$ cat src/rtl/dual_grant_decoder.sv
// dual_grant_decoder: grants up to two requesters in priority order, one at a time.
// Holds each grant until ack or until TIMEOUT cycles pass, then moves on.
//
// Ports:
//   clk          rising-edge clock
//   rst          asynchronous active-high reset
//   load         accept a new index pair (only honoured while ready)
//   first        highest-priority requester index
//   first_valid  first is meaningful
//   second       second-priority requester index
//   second_valid second is meaningful
//   ack          granted requester has finished
//   ready        idle, a load will be accepted
//   grant        one-hot grant vector, zero when not granting
//   grant_valid  grant holds exactly one set bit
//   timeout      one-cycle pulse after a grant is dropped for lack of ack
//   err          one-cycle pulse after an accepted load had a bad valid index
module dual_grant_decoder #(
  parameter int N       = 12,
  parameter int TIMEOUT = 16,
  localparam int W  = (N > 1) ? $clog2(N) : 1,
  localparam int CW = (TIMEOUT > 1) ? $clog2(TIMEOUT) : 1
) (
  input  logic         clk,
  input  logic         rst,
  input  logic         load,
  input  logic [W-1:0] first,
  input  logic         first_valid,
  input  logic [W-1:0] second,
  input  logic         second_valid,
  input  logic         ack,
  output logic         ready,
  output logic [N-1:0] grant,
  output logic         grant_valid,
  output logic         timeout,
  output logic         err
);

  // One extra bit so N itself is representable when N is a power of two.
  localparam logic [W:0]    NLIM = (W+1)'(N);
  localparam logic [CW-1:0] CMAX = CW'(TIMEOUT - 1);

  typedef enum logic [1:0] {
    IDLE,
    GRANT_FIRST,
    GRANT_SECOND
  } state_t;

  state_t        state;
  state_t        state_nx;

  logic [W-1:0]  f_q;
  logic [W-1:0]  s_q;
  logic          s_ok_q;
  logic [CW-1:0] cnt_q;
  logic          to_q;
  logic          err_q;

  logic          f_rng;
  logic          s_rng;
  logic          f_use;
  logic          s_use;
  logic          bad;
  logic          accept;
  logic          granting;
  logic          expire;
  logic          hold_end;
  logic [W-1:0]  idx;

  // Index qualification on the incoming pair.
  always_comb begin
    f_rng  = {1'b0, first} < NLIM;
    s_rng  = {1'b0, second} < NLIM;
    f_use  = first_valid && f_rng;
    // A duplicate of a usable first would grant the same requester twice.
    s_use  = second_valid && s_rng &&
             !(f_use && (second == first));
    bad    = (first_valid && !f_rng) ||
             (second_valid && !s_rng);
  end

  always_comb begin
    accept   = load && (state == IDLE);
    granting = (state != IDLE);
    // Ack wins over expiry on the same edge.
    expire   = granting && !ack && (cnt_q == CMAX);
    hold_end = granting && (ack || (cnt_q == CMAX));
  end

  always_ff @(posedge clk or posedge rst) begin
    if (rst) begin
      state <= IDLE;
    end else begin
      state <= state_nx;
    end
  end

  always_comb begin
    state_nx = state;
    unique case (state)
      IDLE: begin
        if (accept) begin
          if (f_use) begin
            state_nx = GRANT_FIRST;
          end else if (s_use) begin
            state_nx = GRANT_SECOND;
          end
        end
      end
      GRANT_FIRST: begin
        if (hold_end) begin
          state_nx = s_ok_q ? GRANT_SECOND
                            : IDLE;
        end
      end
      GRANT_SECOND: begin
        if (hold_end) begin
          state_nx = IDLE;
        end
      end
      default: state_nx = IDLE;
    endcase
  end

  // Index pair is latched on every accepting edge, usable or not.
  always_ff @(posedge clk or posedge rst) begin
    if (rst) begin
      f_q    <= '0;
      s_q    <= '0;
      s_ok_q <= 1'b0;
    end else if (accept) begin
      f_q    <= first;
      s_q    <= second;
      s_ok_q <= s_use;
    end
  end

  // Hold counter: zero outside grants and on every grant change,
  // so it restarts on each entry and stops at CMAX.
  always_ff @(posedge clk or posedge rst) begin
    if (rst) begin
      cnt_q <= '0;
    end else if (!granting || hold_end) begin
      cnt_q <= '0;
    end else begin
      cnt_q <= cnt_q + CW'(1);
    end
  end

  always_ff @(posedge clk or posedge rst) begin
    if (rst) begin
      to_q  <= 1'b0;
      err_q <= 1'b0;
    end else begin
      to_q  <= expire;
      err_q <= accept && bad;
    end
  end

  // Outputs decode from state only, so reset clears them at once.
  always_comb begin
    idx = (state == GRANT_SECOND) ? s_q : f_q;
    grant = '0;
    for (int i = 0; i < N; i++) begin
      grant[i] = granting && (idx == W'(i));
    end
  end

  assign ready       = (state == IDLE);
  assign grant_valid = granting;
  assign timeout     = to_q;
  assign err         = err_q;

endmodule

$ cat config.mk
export PLATFORM = ihp-sg13g2
export DESIGN_NAME = dual_grant_decoder
export DESIGN_NICKNAME = d
export VERILOG_FILES = /design/src/rtl/dual_grant_decoder.sv
export SDC_FILE = /design/constraint.sdc
export NUM_CORES = 1
export LEC_CHECK = 0
export ABC_AREA = 0
export ABC_CLOCK_PERIOD_IN_PS = 2000
export BUFFER_PORTS_ARGS = -buffer_cell sg13g2_buf_4
export CORE_AREA = 35 35 98 101
export DETAILED_ROUTE_END_ITERATION = 7
export DIE_AREA = 0 0 133 136
export GPL_ROUTABILITY_DRIVEN = 0
export PLACE_DENSITY = 0.68
export SLEW_MARGIN = 20
export SYNTH_ARGS = -nofsm -noshare
export SYNTH_HDL_FRONTEND = slang
export SYNTH_SLANG_ARGS = --single-unit
$ cat constraint.sdc
create_clock -name clk -period 2 [get_ports clk]
set_input_delay 0.4 -clock clk [delete_from_list [all_inputs] [get_ports clk]]
set_output_delay 0.4 -clock clk [all_outputs]
set_load 0.01 [all_outputs]
==> results of run 1 <==
-- sequential cells by signal (all words and copies together), names as in the netlist --
name,cells
s_q,4
timeout,1
f_q,4
s_ok_q,1
state,2
cnt_q,4
err,1
-- power groups by stage --
stage	clock network (uW)	logic, uW	registers [uW]
final	131	410	709
after global routing	150	451	720
after CTS	135	417	709
after detailed placement	0	414	717
after global placement	0	404	713
after floorplan	0	293	682
-- worst max path at each step --
stage          startpoint       end  slack, ns  depth (start not counted)
4_1_cts          state[0]  grant[6]       0.50                          5
2_1_floorplan    state[0]  grant[5]       0.90                          4
5_1_grt          state[0]  grant[6]       0.41                          5
3_5_place_dp     state[0]  grant[6]       0.73                          5
6_report         state[0]  grant[6]       0.51                          5
3_3_place_gp     state[1]  grant[9]       0.78                          5
-- per-stage QoR --
| step | utilization, % | power, uW |
|---|---|---|
| after floorplan | - | 974 |
| after global placement | 57.2 | 1120 |
| after detailed placement | 57.2 | 1130 |
| after CTS | 58.8 | 1260 |
| after global routing | 58.8 | 1320 |
| final | 58.8 | 1250 |
-- kinds of logic after synthesis --
kind of cell           after synthesis
multiplexers                         8
flip-flops                          17
AND/OR/NAND/NOR                     57
XOR/XNOR                             6
AO/OA/AOI/OAI                       11
buffers and inverters                8
-- layout by cell type (no fill, tap or decap) --
| cell | Yosys | final |
|---|---|---|
| nor3_1 | 6 | 6 |
| mux2_1 | 8 | 8 |
| nor2b_1 | 5 | 5 |
| buf_2 | 0 | 5 |
| nor2_2 | 1 | 1 |
| dfrbpq_1 | 17 | 17 |
| nand2b_2 | 1 | 1 |
| nand4_1 | 3 | 3 |
| nand2b_1 | 2 | 2 |
| nand2_1 | 6 | 6 |
| nand3b_1 | 6 | 6 |
| xor2_1 | 3 | 3 |
| or3_1 | 1 | 1 |
| a21o_1 | 1 | 1 |
| o21ai_1 | 3 | 3 |
| and4_1 | 1 | 1 |
| and2_1 | 5 | 5 |
| buf_4 | 1 | 29 |
| nand3_1 | 6 | 6 |
| a21oi_1 | 6 | 6 |
| buf_1 | 0 | 3 |
| inv_1 | 6 | 9 |
| xnor2_1 | 3 | 3 |
| a22oi_1 | 1 | 1 |
| nor2_1 | 13 | 13 |
| or2_2 | 1 | 1 |
-- layout make-up --
type,instances,share of cell area [%]
clock buffers,5,2.03
clock inverters,3,0.731
inverters,6,1.46
multi-input cells,82,38.7
flip-flops and latches,17,37.3
repair buffers,32,19.8
-- worst max-delay path: stages, from the launching register on --
cell      delay, ns
dfrbpq_1       0.25
nand2b_2       0.20
nor3_1         0.14
nand2b_1       0.12
and2_1         0.10
buf_4          0.10
-- metal layers --
metal   track usage [%]  share of wire [%]  up-vias
Metal3             4.87                 44        6
Metal5                0                  0        -
Metal1                -                  -      452
Metal4                0               0.42        0
Metal2             8.16                 56      393
==> results.json, run 1 <==
{
  "fin_ws_ns": 0.511,
  "synth.area.top_cells": "dfrbpq_1 47%, mux2_1 8.2%, nor2_1 5.3%",
  "dr.pass1.iters": 3,
  "cts_tree": "done",
  "postCtsSetupRepairBufs": 0,
  "core-area_mm2": 0.00380,
  "holdWs_ns": 0.317,
  "syn-cell-area_mm2": 0.00177,
  "synth_compound_area_share_pct": 5.95,
  "synth_top_area_share_pct": 47.1,
  "max_freq_mhz": 671,
  "switching_share_pct": 28.3,
  "numPortBuffers": 29,
  "grt_antenna_before_repair": 0,
  "routed_wl_mm": 4.07,
  "hold_path_end": "s_ok_q",
  "clock_latency_ns": 0.19,
  "syn_nets": 121,
  "placed_area_mm2": 0.00217,
  "r2r_setup_slack_ns": 0.91,
  "die_height_um": 136,
  "antenna_left": 0,
  "nets": 158,
  "end_kind": "output pin",
  "setup_tns_ns": 0,
  "synth_most_common_cell": "dfrbpq_1",
  "cts_sinks": 17,
  "synth.ff_latch_count": 17,
  "dieArea_mm2": 0.0181,
  "clk_pin_slew_ns": 0.06,
  "p_comb_share_pct": 32.8,
  "yosys_warnings": 1,
  "r2r-end": "f_q[3]",
  "syn_to_final_growth_pct": 26.4,
  "fin_cells": 145,
  "tightest_slew_ns": 0.222,
  "p_int_uw": 897,
  "wl_metal3_mm": 1.79,
  "register_area_um2": 833,
  "slew_headroom_pct": 91.2,
  "vias": 851,
  "status": "completed",
  "powerDensity_mw_per_mm2": 559,
  "synth_cell_types": 25,
  "cp.arrival_ns": 1.09,
  "diodes": 0,
  "avgSynthCellArea_um2": 16.5,
  "route.metal4.wl_um": 17,
  "holdPathStages": 2,
  "dp.cells": 137,
  "grt_overflow": 0,
  "seq_area_frac_synth_pct": 47.1,
  "drt_iter0_drc": 51,
  "post_drt_wl_per_cell_um": 28.1,
  "critPathKind": "reg -> out",
  "synthMuxAreaShare_pct": 8.21,
  "grt_usage_pct": 3.16,
  "rows": 16,
  "grt_pass1_vias": 861,
  "cap_viol_max_count": 0,
  "root_buffer": "buf_2",
  "rsz0062_at_grt": "false",
  "ctsResizeCount": 0,
  "drc": 0,
  "ctsHoldBuffers": 0,
  "fin_area_mm2": 0.00224,
  "wl_metal2_mm": 2.26,
  "drv_slew": 0,
  "dp_hpwl_mm": 3.42,
  "multiInputGateArea_um2": 865,
  "nWellTaps": 0,
  "cts_max_level": 2,
  "drive_gt1_share_pct": 25.5,
  "fanout_violations": 0,
  "synth_top_cell_by_area": "dfrbpq_1",
  "clock_skew_ns": 0.00627,
  "initial_core_util_pct": 46.5,
  "viasPerCell": 5.87,
  "grt_pass1_wl_mm": 6.07,
  "cts_made_buffers": 5,
  "synthSimpleGateAreaFrac_pct": 29.8,
  "max-vdd-ir-drop_uv": 5340,
  "critPathMaxFanout": 8,
  "synth_comb_area_leader": "simple AND/OR/NAND/NOR gates",
  "worstPathRequired_ns": 1.60,
  "synth_xor_area_share_pct": 4.92,
  "fin_crit_ns": 1.49,
  "die_w_um": 133,
  "synth_common_cells": "17 x dfrbpq_1, 13 x nor2_1, 8 x mux2_1",
  "grt_max_degree": 9,
  "ios": 30,
  "ys.flop_type": "dfrbpq_1",
  "fin_crit_sh_pct": 74.5,
  "synthCells": 107,
  "p_leak_uw": 0.111,
  "cts_buffer_depth": 2,
  "finalSetupViolations": 0,
  "hold_class": "reg -> reg",
  "dp_slack_ns": 0.728,
  "start_kind": "flop",
  "p_clk_share_pct": 10.5,
  "min_from": "s_ok_q",
  "seqPwrFrac_pct": 56.7,
  "power.switching_uw": 354,
  "hold_viol": 0,
  "nFillCells": 208,
  "r2r_cells": 4,
  "regToRegStartpoint": "state[1]"
}
Note: power is estimated with default switching activity, not from simulation.
==> inputs of run 2 (changes only) <==
--- a/config.mk
+++ b/config.mk
@@ -6,7 +6,7 @@
 export NUM_CORES = 1
 export LEC_CHECK = 0
 export ABC_AREA = 0
-export ABC_CLOCK_PERIOD_IN_PS = 2000
+export ABC_CLOCK_PERIOD_IN_PS = 1400
 export BUFFER_PORTS_ARGS = -buffer_cell sg13g2_buf_4
 export CORE_AREA = 35 35 98 101
 export DETAILED_ROUTE_END_ITERATION = 7
==> constraint.sdc (replaced) <==
create_clock -name clk -period 1.4 [get_ports clk]
set_input_delay 0.28 -clock clk [delete_from_list [all_inputs] [get_ports clk]]
set_output_delay 0.28 -clock clk [all_outputs]
set_load 0.01 [all_outputs]
==> results.json, run 2 (synthesis gave the netlist of run 1 again) <==
{
  "grt_usage_pct": 3.11,
  "cts_buffer_depth": 2,
  "seqPwrFrac_pct": 56.7,
  "path_buf_inv": 2,
  "max-vdd-ir-drop_uv": 5250,
  "critPathMaxStageDelay_ns": 0.25,
  "dp_slack_ns": 0.254,
  "r2r-end": "s_q[2]",
  "root_buffer": "buf_2",
  "nFillCells": 212,
  "core-area_mm2": 0.00380,
  "layout_common_cells": "29 x buf_4, 15 x dfrbpq_1, 13 x nor2_1, 9 x inv_1, 8 x mux2_1",
  "cts_sinks": 17,
  "critPathKind": "reg -> out",
  "utilization_pct": 59.3,
  "multiInputGateArea_um2": 865,
  "die_w_um": 133,
  "slew_headroom_pct": 91.3,
  "ios": 30,
  "max_freq_mhz": 776,
  "start_kind": "flop",
  "clock_skew_ns": 0.00343,
  "drive_gt1_share_pct": 26.5,
  "cts_tree": "done",
  "hold_path_end": "err",
  "rows": 16,
  "clock_latency_ns": 0.19,
  "viasPerCell": 5.69,
  "diodes": 0,
  "hold_class": "in -> reg",
  "top_regs": "cnt_q: 4 flops, f_q: 4 flops, s_q: 4 flops",
  "grt_pass1_vias": 854,
  "fin_crit_sh_pct": 92.1,
  "power.switching_uw": 498,
  "dieArea_mm2": 0.0181,
  "rsz0062_at_grt": "false",
  "r2r_cells": 4,
  "p_comb_share_pct": 32.9,
  "numPortBuffers": 29,
  "end_kind": "output pin",
  "post_drt_wl_per_cell_um": 27.0,
  "drc": 0,
  "placed_area_mm2": 0.00217,
  "routed_wl_mm": 3.97,
  "p_clk_share_pct": 10.4,
  "path_cells": "nand3b_1 > o21ai_1 > buf_1 > and2_1 > buf_4",
  "initial_core_util_pct": 46.5,
  "r2r_setup_slack_ns": 0.36,
  "vias": 836,
  "fin_ws_ns": 0.111,
  "cap_viol_max_count": 0,
  "holdPathStages": 3,
  "min_from": "second_valid",
  "register_area_um2": 836,
  "cts_max_level": 2,
  "cts_made_buffers": 5,
  "cp.arrival_ns": 1.01,
  "worstPathRequired_ns": 1.12,
  "grt_max_degree": 9,
  "antenna_left": 0,
  "p_int_uw": 1290,
  "status": "completed",
  "finalSetupViolations": 0,
  "crit_family": "flip-flops",
  "p_leak_uw": 0.110,
  "critPathMaxFanout": 8,
  "tightest_slew_ns": 0.218,
  "drt_iter0_drc": 10,
  "fin_area_mm2": 0.00225,
  "powerDensity_mw_per_mm2": 795,
  "regToRegStartpoint": "state[1]",
  "clk_pin_slew_ns": 0.05,
  "dp_hpwl_mm": 3.39,
  "grt_antenna_before_repair": 0,
  "fin_crit_ns": 1.29,
  "hold_viol": 0,
  "dr.pass1.iters": 4,
  "slowest_stage": "dfrbpq_2",
  "mostFrequentLayoutCell": "buf_4",
  "nets": 160,
  "drv_slew": 0,
  "syn_to_final_growth_pct": 27.4,
  "grt_overflow": 0,
  "switching_share_pct": 27.8,
  "setup_tns_ns": 0,
  "grt_pass1_wl_mm": 5.92,
  "die_height_um": 136,
  "nWellTaps": 0,
  "fanout_violations": 0
}
-- run 2: power by group through the flow --
stage	clock network, uW	registers, uW	logic (uW)
finish	187	1020	588
global route	211	1040	644
CTS	189	1010	590
detailed placement	0	1020	584
global placement	0	1010	578
floorplan	0	974	418
-- run 2: layer usage --
layer   global-route usage [%]  vias to the layer above  wire, um
Metal3                    4.89                        2      1760
Metal5                       0                        -         0
Metal1                       -                      456         -
Metal4                       0                        0         2
Metal2                    7.91                      378      2210
-- run 2: timing repair --
item	4_1_cts	5_1_grt
setup endpoints to repair	0	12
hold buffers	0	0
setup buffers	0	2
gates resized for setup	0	2
-- run 2: how the worst max path moves through the flow --
stage,from,endpoint,cells past startpoint
floorplan,state[0],grant[5],4
global placement,state[0],grant[10],5
detailed placement,state[1],grant[2],4
CTS,state[1],grant[2],4
global route,state[0],grant[2],5
finish,state[1],grant[6],5
-- run 2: worst min-delay path: stages --
cell	delay [ns]
buf_4	0.06
nand3_1	0.04
a21oi_1	0.05
-- run 2: final cells by class --
| class | instances | share of cell area [%] |
|---|---|---|
| timing repair buffer | 34 | 20.3 |
| inverter | 6 | 1.45 |
| sequential | 17 | 37.1 |
| clock buffer | 5 | 2.01 |
| clock inverter | 3 | 0.725 |
| multi-input combinational | 82 | 38.4 |
-- run 2: per-stage QoR --
step                power [uW]  instances  hold WS [ns]
finish                    1790        147         0.276
global route              1890        147         0.255
CTS                       1790        145         0.276
detailed placement        1610        137         0.295
global placement          1590        137         0.299
floorplan                 1390        107         0.263
==> inputs of run 3 (changes only) <==
--- a/config.mk
+++ b/config.mk
@@ -6,12 +6,13 @@
 export NUM_CORES = 1
 export LEC_CHECK = 0
 export ABC_AREA = 0
-export ABC_CLOCK_PERIOD_IN_PS = 1400
+export ABC_CLOCK_PERIOD_IN_PS = 1550
 export BUFFER_PORTS_ARGS = -buffer_cell sg13g2_buf_4
 export CORE_AREA = 35 35 98 101
 export DETAILED_ROUTE_END_ITERATION = 7
 export DIE_AREA = 0 0 133 136
 export GPL_ROUTABILITY_DRIVEN = 0
+export HOLD_SLACK_MARGIN = 0.06
 export PLACE_DENSITY = 0.68
 export SLEW_MARGIN = 20
 export SYNTH_ARGS = -nofsm -noshare
==> constraint.sdc (replaced) <==
create_clock -name clk -period 1.55 [get_ports clk]
set_input_delay 0.31 -clock clk [delete_from_list [all_inputs] [get_ports clk]]
set_output_delay 0.31 -clock clk [all_outputs]
set_load 0.05 [all_outputs]
==> results.json, run 3 (synthesis gave the netlist of run 1 again) <==
{
  "status": "completed",
  "antenna_left": 0,
  "register_area_um2": 833,
  "power.switching_uw": 561,
  "regToRegStartpoint": "state[1]",
  "hold_viol": 0,
  "nets": 158,
  "ctsHoldBuffers": 0,
  "clk_pin_slew_ns": 0.05,
  "rows": 16,
  "critPathMaxFanout": 8,
  "seqPwrFrac_pct": 53.0,
  "drc": 0,
  "nWellTaps": 0,
  "hold_class": "reg -> reg",
  "dp_slack_ns": 0.344,
  "clock_latency_ns": 0.19,
  "multiInputGateArea_um2": 865,
  "max_freq_mhz": 705,
  "critPathKind": "reg -> out",
  "cp.arrival_ns": 1.11,
  "start_kind": "flop",
  "setup_tns_ns": 0,
  "drive_gt1_share_pct": 25.5,
  "numPortBuffers": 29,
  "ctsResizeCount": 0,
  "postCtsSetupRepairBufs": 0,
  "initial_core_util_pct": 46.5,
  "max-vdd-ir-drop_uv": 7250,
  "tightest_slew_ns": 0.221,
  "rsz0062_at_grt": "false",
  "fin_ws_ns": 0.131,
  "dr.pass1.iters": 4,
  "vias": 817,
  "syn_to_final_growth_pct": 26.4,
  "cap_viol_max_count": 0,
  "grt_antenna_before_repair": 0,
  "p_int_uw": 1160,
  "fin_crit_ns": 1.42,
  "drv_slew": 0,
  "grt_usage_pct": 3.06,
  "top_regs": "cnt_q: 4 flops, f_q: 4 flops, s_q: 4 flops",
  "cts_max_level": 2,
  "drt_iter0_drc": 34,
  "holdWs_ns": 0.298,
  "root_buffer": "buf_2",
  "die_w_um": 133,
  "mostFrequentLayoutCell": "buf_4",
  "diodes": 0,
  "nFillCells": 202,
  "slew_headroom_pct": 91.2,
  "worstPathRequired_ns": 1.24,
  "ios": 30,
  "cts_sinks": 17,
  "p_clk_share_pct": 9.7,
  "min_from": "s_ok_q",
  "die_height_um": 136,
  "grt_max_degree": 9,
  "grt_pass1_vias": 851,
  "utilization_pct": 58.8,
  "post_drt_wl_per_cell_um": 26.9,
  "end_kind": "output pin",
  "cts_tree": "done",
  "dp_hpwl_mm": 3.35,
  "p_comb_share_pct": 37.3,
  "powerDensity_mw_per_mm2": 770,
  "viasPerCell": 5.63,
  "crit_path_start": "state[0]",
  "grt_overflow": 0,
  "layout_common_cells": "29 x buf_4, 17 x dfrbpq_1, 13 x nor2_1, 9 x inv_1, 8 x mux2_1",
  "dieArea_mm2": 0.0181,
  "switching_share_pct": 32.6,
  "clock_skew_ns": 0.00481,
  "p_leak_uw": 0.112,
  "finalSetupViolations": 0,
  "fin_crit_sh_pct": 91.5,
  "cts_made_buffers": 5,
  "core-area_mm2": 0.00380,
  "grt_pass1_wl_mm": 5.84,
  "cts_buffer_depth": 2,
  "routed_wl_mm": 3.90,
  "fanout_violations": 0
}
run 3: cell type report:
class	count	area share [%]
Multi-Input combinational cell	82	38.7
Inverter	6	1.46
Timing Repair Buffer	32	19.8
Sequential cell	17	37.3
Clock inverter	3	0.731
Clock buffer	5	2.03
run 3: final timing paths:
path | depth (start not counted) | to | slack (ns)
worst max-delay path | 5 | grant[6] | 0.13
worst min-delay path | 2 | s_ok_q | 0.30
worst max register to register | 4 | f_q[3] | 0.47
worst min register to register | 2 | s_ok_q | 0.30
max in group asynchronous | 3 | f_q[0] | 0.87
min in group asynchronous | 2 | state[0] | 0.39
run 3: power by group through the flow:
stage,clock [uW],combinational [uW],sequential [uW]
after global routing,189,694,933
after global placement,0,643,916
after floorplan,0,492,883
after CTS,171,652,912
after detailed placement,0,648,923
final,167,641,912
run 3: metrics by stage:
step           cells  area [um^2]  total power (uW)
2_1_floorplan    107         1770              1380
3_3_place_gp     137         2170              1560
3_5_place_dp     137         2170              1570
4_1_cts          145         2240              1740
5_1_grt          145         2240              1820
6_report         145         2240              1720
run 3: per-layer routing:
metal	share of wire, %	wire length [um]	GRT usage, %	up-vias
Metal5	0	0	0	-
Metal4	0.59	23	0	0
Metal2	55	2150	7.76	355
Metal3	44	1730	4.83	8
Metal1	-	-	-	454
run 3: worst max-delay path, stage by stage, from the launching register on:
cell,delay [ns]
dfrbpq_1,0.25
nand2b_2,0.20
nor3_1,0.14
nand2b_1,0.11
and2_1,0.10
buf_4,0.13
